## config.mk

```make
export PLATFORM = ihp-sg13g2
export DESIGN_NAME = rgbw_sotp_gen
export DESIGN_NICKNAME = d
export VERILOG_FILES = /design/src/rtl/rgbw_sotp_gen.sv
export SDC_FILE = /design/constraint.sdc
export NUM_CORES = 1
export LEC_CHECK = 0
export ABC_AREA = 0
export BUFFER_PORTS_ARGS = -buffer_cell sg13g2_buf_2
export CORE_AREA = 18 18 179 182
export DETAILED_ROUTE_END_ITERATION = 8
export DIE_AREA = 0 0 197 200
export PLACE_DENSITY = 0.56
export SLEW_MARGIN = 20
export SYNTH_ARGS = -nofsm -noshare
export SYNTH_HDL_FRONTEND = slang
export SYNTH_SLANG_ARGS = --single-unit
```

## constraint.sdc

```tcl
create_clock -name clk -period 5.2 [get_ports clk]
set_clock_uncertainty 0.1 [all_clocks]
set_input_delay 0.26 -clock clk [delete_from_list [all_inputs] [get_ports clk]]
set_output_delay 0.26 -clock clk [all_outputs]
set_load 0.005 [all_outputs]
```

## src/rtl/rgbw_sotp_gen.sv

```systemverilog
// One-wire NRZ LED serialiser: pops pixel words from a synchronous FIFO, optionally
// splits out a white channel, and drives SK6812/WS2812-style bit timing.
module rgbw_sotp_gen #(
  parameter int unsigned T0H           = 16,
  parameter int unsigned T0L           = 74,
  parameter int unsigned T1H           = 45,
  parameter int unsigned T1L           = 45,
  parameter int unsigned RESET_CLKS    = 7681,
  parameter bit          WHITE_EXTRACT = 1'b1,
  parameter int unsigned ORDER         = 0
) (
  input  logic        clk,
  input  logic        rst_n,
  input  logic        in_rd_fifo_empty,
  input  logic [31:0] in_rd_fifo_data,
  output logic        out_rd_fifo_en,
  output logic        out_sig,
  output logic        out_busy
);

  function automatic int unsigned umax(input int unsigned a, input int unsigned b);
    return (a > b) ? a : b;
  endfunction

  localparam int NBITS = WHITE_EXTRACT ? 32 : 24;
  localparam int unsigned T_MAX = umax(umax(umax(RESET_CLKS, T0L), umax(T1H, T1L)), T0H);
  localparam int TW = $clog2(T_MAX + 1);

  localparam logic [TW-1:0] T0H_LD = TW'(T0H - 1);
  localparam logic [TW-1:0] T0L_LD = TW'(T0L - 1);
  localparam logic [TW-1:0] T1H_LD = TW'(T1H - 1);
  localparam logic [TW-1:0] T1L_LD = TW'(T1L - 1);
  localparam logic [TW-1:0] RST_LD = TW'(RESET_CLKS - 1);

  typedef enum logic [2:0] {IDLE, POP, LOAD, SHIFT_H, SHIFT_L, STRM_RST} state_t;

  function automatic logic [7:0] min3(input logic [7:0] a, input logic [7:0] b,
                                      input logic [7:0] c);
    logic [7:0] m;
    m = (a < b) ? a : b;
    return (c < m) ? c : m;
  endfunction

  // W is the common floor of the three channels, so the subtractions never wrap.
  function automatic logic [NBITS-1:0] build_frame(input logic [7:0] r, input logic [7:0] g,
                                                   input logic [7:0] b);
    logic [7:0]  w;
    logic [7:0]  rr;
    logic [7:0]  gg;
    logic [7:0]  bb;
    logic [31:0] f;
    w  = min3(r, g, b);
    rr = r;
    gg = g;
    bb = b;
    if (WHITE_EXTRACT) begin
      rr = r - w;
      gg = g - w;
      bb = b - w;
    end
    if (ORDER == 1) f = {gg, rr, bb, w};
    else            f = {rr, gg, bb, w};
    return f[31 -: NBITS];
  endfunction

  state_t           state;
  logic [TW-1:0]    timer;
  logic [5:0]       bit_cnt;
  logic [7:0]       r_p0;
  logic [7:0]       g_p0;
  logic [7:0]       b_p0;
  logic [NBITS-1:0] shreg;
  logic [NBITS-1:0] frame_load;
  logic             unused_fifo_bits;

  assign unused_fifo_bits = ^in_rd_fifo_data[29:24];
  assign frame_load       = build_frame(r_p0, g_p0, b_p0);

  // Stage p0: pixel latch on the FIFO sample cycle, then the output shift register.
  always_ff @(posedge clk) begin
    if (state == POP && !out_rd_fifo_en) begin
      g_p0 <= in_rd_fifo_data[23:16];
      r_p0 <= in_rd_fifo_data[15:8];
      b_p0 <= in_rd_fifo_data[7:0];
    end
    if (state == LOAD) begin
      shreg <= frame_load;
    end else if (state == SHIFT_L && timer == '0) begin
      shreg <= {shreg[NBITS-2:0], 1'b0};
    end
  end

  always_ff @(posedge clk or negedge rst_n) begin
    if (!rst_n) begin
      state          <= IDLE;
      out_rd_fifo_en <= 1'b0;
      out_sig        <= 1'b0;
      out_busy       <= 1'b0;
      timer          <= '0;
      bit_cnt        <= '0;
    end else begin
      out_rd_fifo_en <= 1'b0;
      case (state)
        IDLE: begin
          if (!in_rd_fifo_empty) begin
            out_rd_fifo_en <= 1'b1;
            out_busy       <= 1'b1;
            state          <= POP;
          end
        end
        // First POP cycle carries the strobe; the word is valid on the second.
        POP: begin
          if (!out_rd_fifo_en) begin
            if (in_rd_fifo_data[30]) begin
              timer <= RST_LD;
              state <= STRM_RST;
            end else if (!in_rd_fifo_data[31]) begin
              out_busy <= 1'b0;
              state    <= IDLE;
            end else begin
              state <= LOAD;
            end
          end
        end
        LOAD: begin
          bit_cnt <= 6'(NBITS);
          timer   <= frame_load[NBITS-1] ? T1H_LD : T0H_LD;
          out_sig <= 1'b1;
          state   <= SHIFT_H;
        end
        SHIFT_H: begin
          if (timer == '0) begin
            out_sig <= 1'b0;
            timer   <= shreg[NBITS-1] ? T1L_LD : T0L_LD;
            state   <= SHIFT_L;
          end else begin
            timer <= timer - TW'(1);
          end
        end
        SHIFT_L: begin
          if (timer == '0) begin
            bit_cnt <= bit_cnt - 6'd1;
            if (bit_cnt != 6'd1) begin
              out_sig <= 1'b1;
              timer   <= shreg[NBITS-2] ? T1H_LD : T0H_LD;
              state   <= SHIFT_H;
            end else begin
              out_busy <= 1'b0;
              state    <= IDLE;
            end
          end else begin
            timer <= timer - TW'(1);
          end
        end
        STRM_RST: begin
          if (timer == '0) begin
            out_busy <= 1'b0;
            state    <= IDLE;
          end else begin
            timer <= timer - TW'(1);
          end
        end
        default: begin
          out_busy <= 1'b0;
          state    <= IDLE;
        end
      endcase
    end
  end

endmodule

```

==> flow_summary.ini, run 1 <==
[clock_tree]
ctsResizeCount = 0
clockBufferDepth = 2
cts.clk_slew.worst_paths_ps = 30
cts-root-buf = buf_8
cts_made_buffers = 17
postCtsSetupBuffers = 0
clkLatencyLatePin_ps = 300
clkSinkCount = 81
tritoncts = done
number_of_h_tree_branching_levels = 4
post_cts_hold_buffer_count = 1

[critical_path]
timing_worst_setup_path_type = flop to flop
worstPathMaxFanout = 8
critPathCaptureType = flop
critPathSlowestCell = mux2_1
cp.buffers_inverters = 3
worstPathCellList = buf_1 -> nand2b_1 -> nand2_1 -> o21ai_1 -> o21ai_1 -> buf_1 -> mux2_1 -> or3_1 -> nand3_1 -> buf_1 -> a21o_1 -> a21o_1 -> nand4_1 -> nand4_1 -> nand4_1 -> a22oi_1
max_stage_delay_ps = 280
worst-endpoint-required_ps = 5250
critical-path-top-delay-family = simple AND/OR/NAND/NOR gates
cp.arrival_ps = 3330
timing.critical_path.from_type = flop

[global_routing]
grt-ovfl-total = 0
globalRoutemetal2Util_pct = 18.3
global_route_wire_length_before_repair_um = 31900
initial_antenna_violation_count = 0
largest_net_degree_at_the_start_of_global_routing = 17
gr-usage-metal3_pct = 10.4
grt.total_usage_pct = 6.95
gr-usage-metal4_pct = 0.0689
grt_most_used_layer = Metal2
first_global_vias = 5171

[run_status]
run_status = finished with violations
failing_checks = fanout limit

[placed_design]
dp_worst_setup_slack_ps = 1970
place.detailed.hpwl_um = 15500
globalplace.congestion = 0.467
buffer_ports.inserted = 31

[timing]
fmax_ghz = 0.306
timing.setup.tns_ps = 0
final-setup-viol-count = 0
max_fanout_violation_count = 1
postLayoutSetupSlackWorst_ps = 1930
post-route-period-util_pct = 62.9
worstMarginPinSlew_ps = 513
maxSlewViolCount = 0
max_slew_margin_pct = 79.5
rsz0062_at_grt = false
hold_viol = 0
min_clock_period_post_route_ps = 3270

[power]
power.density_cell_area_nw_per_um2 = 152
p_leak_uw = 0.958
peak_supply_drop_mv = 2.93

[synth]
post_synth_num_cell_types = 38
synth_top_area_share_pct = 39.0
synth_most_common_cell = o21ai_1
avgSynthCellArea_um2 = 14.4
yosys-top-cells-count = o21ai_1 (91), dfrbpq_1 (81), a21oi_1 (61)
biggest_area_contributors_in_the_synthesized_netlist = dfrbpq_1 (39%), o21ai_1 (8.1%), mux2_1 (5.5%)
post_synth_inst_count = 708
synth_top_area_cell = dfrbpq_1
area_fraction_in_compound_gates_after_synthesis_pct = 22.2
synth_seq_area_share_pct = 39.0
synth_area_um2 = 10200
synth.area.mux_share_pct = 5.72
synth.ff_latch_count = 81
synth-simple-area-share_pct = 21.1
yosysWarnings = 1
yosys.area_share.xor_xnor_pct = 4.99
ys.flop_type = dfrbpq_1
dominant_combinational_cell_family_by_area_after_synthesis = compound AO/OA/AOI/OAI gates

[detailed_routing]
drt-vias-per-instance = 6.31
routed-via-count = 5196
detail-route-antenna-nets = 0
detail_route.wl_per_cell_um = 23.9
wl_metal2_um = 10700
dr.pass1.iters = 4
metal4_length_um = 664
drc = 0
detailedRoute.firstIterationViolations = 265
postRouteWirelength_um = 19700
metal3_length_um = 8330

[floorplanning]
die_area_um2 = 39400
die_height_um = 200
design.core.area_um2 = 26100
floorplan.initialDensity_pct = 39.1
tap-cell-count = 0
pin_count = 38
floorplan.rows = 43
chipWidth_um = 197

[final_layout]
drive_gt1_share_pct = 6.67
final_nets = 846
areaGrowthSynthToFinish_pct = 13.8
antenna-diode-count = 0
final_core_utilization_pct = 44.4
fillerInstances = 1623

[worst_hold_path]
hold_path.class = primary input to flop

[run]
timing.max_cap.violations = 0
-- state kept, by name, summed over array words and instances, names as in the netlist --
register        flops
out_sig             1
r_p0                8
shreg              32
bit_cnt             6
out_rd_fifo_en      1
timer              13
b_p0                8
state               3
out_busy            1
g_p0                8
-- power breakdown --
| part | switching [uW] | internal, uW |
|---|---|---|
| Sequential | 6.92 | 841 |
| Combinational | 134 | 85.2 |
| Clock | 218 | 469 |
| Total | 359 | 1400 |
-- through the flow --
step	cell area [um2]	hold slack, ps	cells	power, uW
after floorplan	10600	168	763	1030
after global routing	11600	22.2	824	1820
after detailed placement	10700	188	791	1070
final	11600	51.4	824	1760
after CTS	11600	30.8	824	1770
after global placement	10700	181	791	1070
-- area by class of cell --
| type | count | area [um2] | area share [%] |
|---|---|---|---|
| Multi-Input combinational cell | 536 | 5490 | 47.4 |
| Timing Repair Buffer | 85 | 682 | 5.89 |
| Tie cell | 56 | 406 | 3.51 |
| Inverter | 34 | 200 | 1.72 |
| Clock inverter | 15 | 81.6 | 0.705 |
| Sequential cell | 81 | 3970 | 34.3 |
| Clock buffer | 17 | 749 | 6.47 |
-- layout by cell type (no fill, tap or decap), types with 25 or more instances in the layout --
cell type | netlist | layout
o21ai_1 | 91 | 91
a22oi_1 | 36 | 36
nand2_1 | 56 | 56
dfrbpq_1 | 81 | 81
a21oi_1 | 61 | 61
nor2_1 | 57 | 57
mux2_1 | 31 | 31
nand3_1 | 25 | 25
tiehi | 1 | 56
buf_2 | 11 | 31
buf_1 | 39 | 53
xnor2_1 | 29 | 29
inv_1 | 32 | 47
-- worst paths after layout --
kind                                    startpoint  slack, ps  depth (start not counted)  endpoint
worst max-delay path                       g_p0[5]       1930                         16  timer[0]
worst min-delay path            in_rd_fifo_data[2]         50                          2   b_p0[2]
worst max register to register             g_p0[5]       1930                         16  timer[0]
worst min register to register            timer[7]        190                          2  timer[7]
max in group asynchronous                    rst_n       4370                          3  timer[1]
min in group asynchronous                    rst_n         70                          1  state[1]
-- metal layers --
layer	vias up	share of wire, %
Metal1	2731	-
Metal2	2345	54
Metal3	120	42
Metal4	0	3.4
Metal5	-	0
-- kinds of logic (layout without fill, tap and decap cells) --
logic type | count (synthesis) | count (layout)
AND/OR/NAND/NOR | 245 | 245
AO/OA/AOI/OAI | 224 | 224
buffers and inverters | 90 | 151
flip-flops | 81 | 81
XOR/XNOR | 35 | 35
multiplexers | 32 | 32
other | 1 | 56
Power figures use the tool's default switching activity.
==> run 2: changes to the inputs <==
- PLACE_DENSITY: 0.56 -> 0.59
- clock period: 5.2 -> 2.75 ns (I/O delays scaled with it)
==> flow_summary.ini, run 2 (synthesis gave the netlist of run 1 again) <==
[final_layout]
largest_reg_flops = 32
final_nets = 938
layout_top_registers = shreg: 32 flops, timer: 13 flops
final_core_utilization_pct = 48.3
drive_gt1_share_pct = 9.72
post-route-cell-area_um2 = 12600
largest_register = shreg
areaGrowthSynthToFinish_pct = 23.6
final_cell_mix = buf_1 (102), o21ai_1 (91), dfrbpq_1 (77)
layout.cells.most_common = buf_1
antenna-diode-count = 0

[detailed_routing]
detail-route-antenna-nets = 0
dr.pass1.iters = 5
detail_route.wl_per_cell_um = 22.4
drt-vias-per-instance = 6.03
routed-via-count = 5519
drc = 0
postRouteWirelength_um = 20500
detailedRoute.firstIterationViolations = 291

[critical_path]
timing.critical_path.from = g_p0[3]
critPathCaptureType = flop
critical_path.most_common_cell = buf_2
critical_path.reg2reg.startpoint = g_p0[3]
max_stage_delay_ps = 220
timing.critical_path.from_type = flop
cp.buffers_inverters = 7
reg2reg_depth = 19
critPathSlowestCell = a221oi_1
critical_path_cell_count = 19
cp.arrival_ps = 2740
worstPathMaxFanout = 6
crit_path_end = timer[5]
critical-path-top-delay-family = compound AO/OA/AOI/OAI gates
worstPathCellList = inv_8 -> buf_2 -> o21ai_1 -> a221oi_1 -> buf_1 -> o21ai_1 -> buf_2 -> a221oi_1 -> or3_1 -> nand3_1 -> buf_2 -> a221oi_1 -> nand3_1 -> nand4_1 -> buf_2 -> buf_2 -> and3_1 -> a221oi_1 -> o21ai_1
timing_worst_setup_path_type = flop to flop
ff2ff_setup_slack_ps = 80
worst-endpoint-required_ps = 2820
reg2reg_end = timer[5]

[clock_tree]
cts-root-buf = buf_8
cts.clk_slew.worst_paths_ps = 30
clockBufferDepth = 2
number_of_h_tree_branching_levels = 4
tritoncts = done
cts_made_buffers = 17
clkSinkCount = 81
clkLatencyLatePin_ps = 300

[worst_hold_path]
hold-path-cell-count = 5
hold_path.class = primary input to flop
hp-start = in_rd_fifo_data[31]

[floorplanning]
die_height_um = 200
design.core.area_um2 = 26100
pin_count = 38
chipWidth_um = 197
die_area_um2 = 39400
tap-cell-count = 0
floorplan.initialDensity_pct = 39.1
floorplan.rows = 43

[timing]
max_fanout_violation_count = 1
fmax_ghz = 0.375
maxSlewViolCount = 0
rsz0062_at_grt = true
min_clock_period_post_route_ps = 2670
worstMarginPinSlew_ps = 509
final-setup-viol-count = 0
max_slew_margin_pct = 79.7
post-route-period-util_pct = 96.9
hold_viol = 0

[global_routing]
grt-ovfl-total = 0
first_global_vias = 5471
initial_antenna_violation_count = 0
global_route_wire_length_before_repair_um = 33200
largest_net_degree_at_the_start_of_global_routing = 17
grt.total_usage_pct = 7.20

[power]
total_switching_power_uw = 702
combinationalPowerShare_pct = 14.6
clock_power_share_pct = 38.3
p_leak_uw = 0.914
p_int_uw = 2700
p_sw_share_pct = 20.6
sequentialPowerShare_pct = 47.1
peak_supply_drop_mv = 4.84
power.density_cell_area_nw_per_um2 = 271

[placed_design]
buffer_ports.inserted = 31
place.detailed.hpwl_um = 16100
globalplace.congestion = 0.469
placed_cell_area_um2 = 11100

[run_status]
run_status = finished with violations
failing_checks = fanout limit

[run]
timing.max_cap.violations = 0
[run 2: cell types whose count changed in the layout (fill, tap and decap cells not counted), sizes merged]
cell / delta
dlygate4sd3: +25
buf: +67
[run 2: through the flow]
stage	hold WS, ps	instances	power (uW)	setup WS [ps]	setup TNS (ps)
global route	68.7	916	3540	-130	-865
global placement	181	837	2040	57.6	0
CTS	41.2	895	3390	9.84	0
finish	76.0	916	3400	84.2	0
floorplan	103	763	1940	254	0
detailed placement	187	837	2050	-25.9	-25.9
[run 2: cell type report]
class	count	area, um2
fill	1551	13500
inverter	34	200
clock buffer	17	749
multi-input combinational	536	5550
timing repair buffer	177	1620
tie	56	406
clock inverter	15	81.6
sequential	81	3980
[run 2: worst min path at each step]
stage                     endpoint  slack, ps
floorplan           out_rd_fifo_en        100
global placement          timer[7]        180
detailed placement        shreg[0]        190
CTS                       state[1]         40
global route              state[1]         70
finish                    state[1]         80
[run 2: power groups by stage]
stage / clock [uW] / sequential (uW) / combinational, uW
6_report: 1300 / 1600 / 497
5_1_grt: 1380 / 1610 / 553
4_1_cts: 1330 / 1600 / 457
3_5_place_dp: 0 / 1620 / 433
3_3_place_gp: 0 / 1620 / 422
2_1_floorplan: 0 / 1610 / 331
[run 2: worst min-delay path, cell delays in order]
cell and delay [ps]:
buf_2 60, nand4_1 50, o21ai_1 50, a22oi_1 80, o21ai_1 70
[run 2: repair_timing]
item / CTS / global route
pin swaps: 0 / 32
setup buffers: 0 / 21
hold endpoints to repair: 28 / 0
resized for setup: 1 / 26
hold buffers: 26 / 0
endpoints found under the setup margin: 2 / 21
[run 2: layer usage]
metal	routed length (um)	vias up	share of wire, %	global-route usage [%]
Metal2	11500	2482	56	18.8
Metal1	-	2913	-	-
Metal4	721	2	3.5	0.356
Metal5	2	-	0.0097	0
Metal3	8310	122	40	10.7
==> run 3: changes to the inputs <==
- CELL_PAD_IN_SITES_DETAIL_PLACEMENT: not set -> 1
- CELL_PAD_IN_SITES_GLOBAL_PLACEMENT: not set -> 1
- CTS_CLUSTER_DIAMETER: not set -> 30
- PLACE_DENSITY: 0.59 -> 0.71
==> flow_summary.ini, run 3 (synthesis gave the netlist of run 1 again) <==
[final_layout]
final_nets = 917
largest_reg_flops = 32
post-route-cell-area_um2 = 12500
layout_top_registers = shreg: 32 flops, timer: 13 flops
final_cell_mix = o21ai_1 (91), buf_1 (79), dfrbpq_1 (76)
fillerInstances = 1843
antenna-diode-count = 0
drive_gt1_share_pct = 10.7
areaGrowthSynthToFinish_pct = 22.3
largest_register = shreg
layout.cells.most_common = o21ai_1

[floorplanning]
floorplan.rows = 43
die_area_um2 = 39400
chipWidth_um = 197
design.core.area_um2 = 26100
tap-cell-count = 0
pin_count = 38
die_height_um = 200
floorplan.initialDensity_pct = 39.1

[run]
timing.max_cap.violations = 0

[critical_path]
timing.critical_path.from = r_p0[0]
worstPathCellList = nand2b_2 -> o21ai_1 -> a221oi_1 -> buf_1 -> o21ai_1 -> a221oi_1 -> or3_1 -> nand3_1 -> buf_1 -> a221oi_1 -> and2_2 -> nand4_1 -> buf_2 -> nand4_1 -> nand4_1 -> buf_1 -> and2_1
ff2ff_setup_slack_ps = 70
worst-endpoint-required_ps = 2840
worstPathMaxFanout = 5
critPathSlowestCell = a221oi_1
reg2reg_end = shreg[31]
critical_path.reg2reg.startpoint = r_p0[0]
reg2reg_depth = 17
timing_worst_setup_path_type = flop to flop
max_stage_delay_ps = 240
critPathCaptureType = flop
crit_path_end = shreg[31]
cp.arrival_ps = 2760
timing.critical_path.from_type = flop

[run_status]
failing_checks = fanout limit
run_status = finished with violations

[detailed_routing]
metal4_length_um = 633
postRouteWirelength_um = 23100
wl_metal2_um = 12900
routed-via-count = 5549
metal3_length_um = 9540
detail-route-antenna-nets = 0
dr.pass1.iters = 5
detailedRoute.firstIterationViolations = 307
drc = 0
drt-vias-per-instance = 6.20
detail_route.wl_per_cell_um = 25.8

[clock_tree]
cts.clk_slew.worst_paths_ps = 30
cts_made_buffers = 17
tritoncts = done
clkSinkCount = 81
number_of_h_tree_branching_levels = 4
clkLatencyLatePin_ps = 300
cts-root-buf = buf_8
clockBufferDepth = 2

[timing]
fin_hold_ws_ps = 86.8
rsz0062_at_grt = true
min_clock_period_post_route_ps = 2680
fmax_ghz = 0.374
maxSlewViolCount = 0
post-route-period-util_pct = 97.3
final-setup-viol-count = 0
postLayoutSetupSlackWorst_ps = 73.2
max_fanout_violation_count = 1
worstMarginPinSlew_ps = 546
max_slew_margin_pct = 78.2
hold_viol = 0

[placed_design]
placed_cell_area_um2 = 10900
globalplace.congestion = 0.500
place.detailed.hpwl_um = 17400
dp_worst_setup_slack_ps = -43.3
buffer_ports.inserted = 31

[power]
peak_supply_drop_mv = 4.94
p_leak_uw = 0.833
power.density_cell_area_nw_per_um2 = 274

[global_routing]
first_global_vias = 5692
global_route_wire_length_before_repair_um = 36300
grt-ovfl-total = 0
grt.total_usage_pct = 7.89
largest_net_degree_at_the_start_of_global_routing = 17
initial_antenna_violation_count = 0

[worst_hold_path]
hold_path.class = primary input to flop
## run 3: per-layer routing
layer   track usage [%]  part of all wire, %
Metal4           0.0345                  2.7
Metal3             11.7                   41
Metal5                0                0.026
Metal2             21.0                   56
## run 3: layout make-up
class / instances / area (um2) / share of cell area [%]
clock inverter: 15 / 81.6 / 0.656
tie: 56 / 406 / 3.26
inverter: 34 / 200 / 1.60
clock buffer: 17 / 749 / 6.02
sequential: 81 / 3980 / 31.9
timing repair buffer: 156 / 1470 / 11.8
multi-input combinational: 536 / 5570 / 44.7
## run 3: worst min path at each step
stage                         from        endpoint  slack (ps)  depth (start not counted)
6_report       in_rd_fifo_data[30]        state[0]          90                          5
3_5_place_dp      in_rd_fifo_empty  out_rd_fifo_en         180                          2
5_1_grt        in_rd_fifo_data[30]        state[0]          70                          5
4_1_cts        in_rd_fifo_data[30]        state[0]          50                          5
3_3_place_gp      in_rd_fifo_empty  out_rd_fifo_en         180                          2
2_1_floorplan     in_rd_fifo_empty  out_rd_fifo_en         100                          1
## run 3: per-stage QoR
step / TNS (ps) / total power (uW) / utilization [%] / instances
floorplan: 0 / 1940 / - / 763
global placement: 0 / 2030 / 41.8 / 812
detailed placement: -84.3 / 2050 / 41.8 / 812
CTS: 0 / 3400 / 46.9 / 875
global route: -995 / 3550 / 47.8 / 895
finish: 0 / 3410 / 47.8 / 895
## run 3: worst max-delay path, delay by kind of cell (launching register included)
family	cells	cell delay [ps]
and+or+nand+nor	8	940
DFF	1	220
buffers and inverters	4	450
AOI/OAI and AO/OA	5	840
## run 3: power breakdown
part / total, uW / switching (uW) / internal [uW]
clock: 1300 / 415 / 887
combinational: 507 / 288 / 218
sequential: 1600 / 12.7 / 1590
## run 3: timing repair
item	4_1_cts	5_1_grt
pin swaps	6	30
hold buffers	26	0
endpoints found under the setup margin	12	28
endpoints found under the hold margin	30	0
setup buffers	5	20
cloned	0	0
resized for setup	4	28
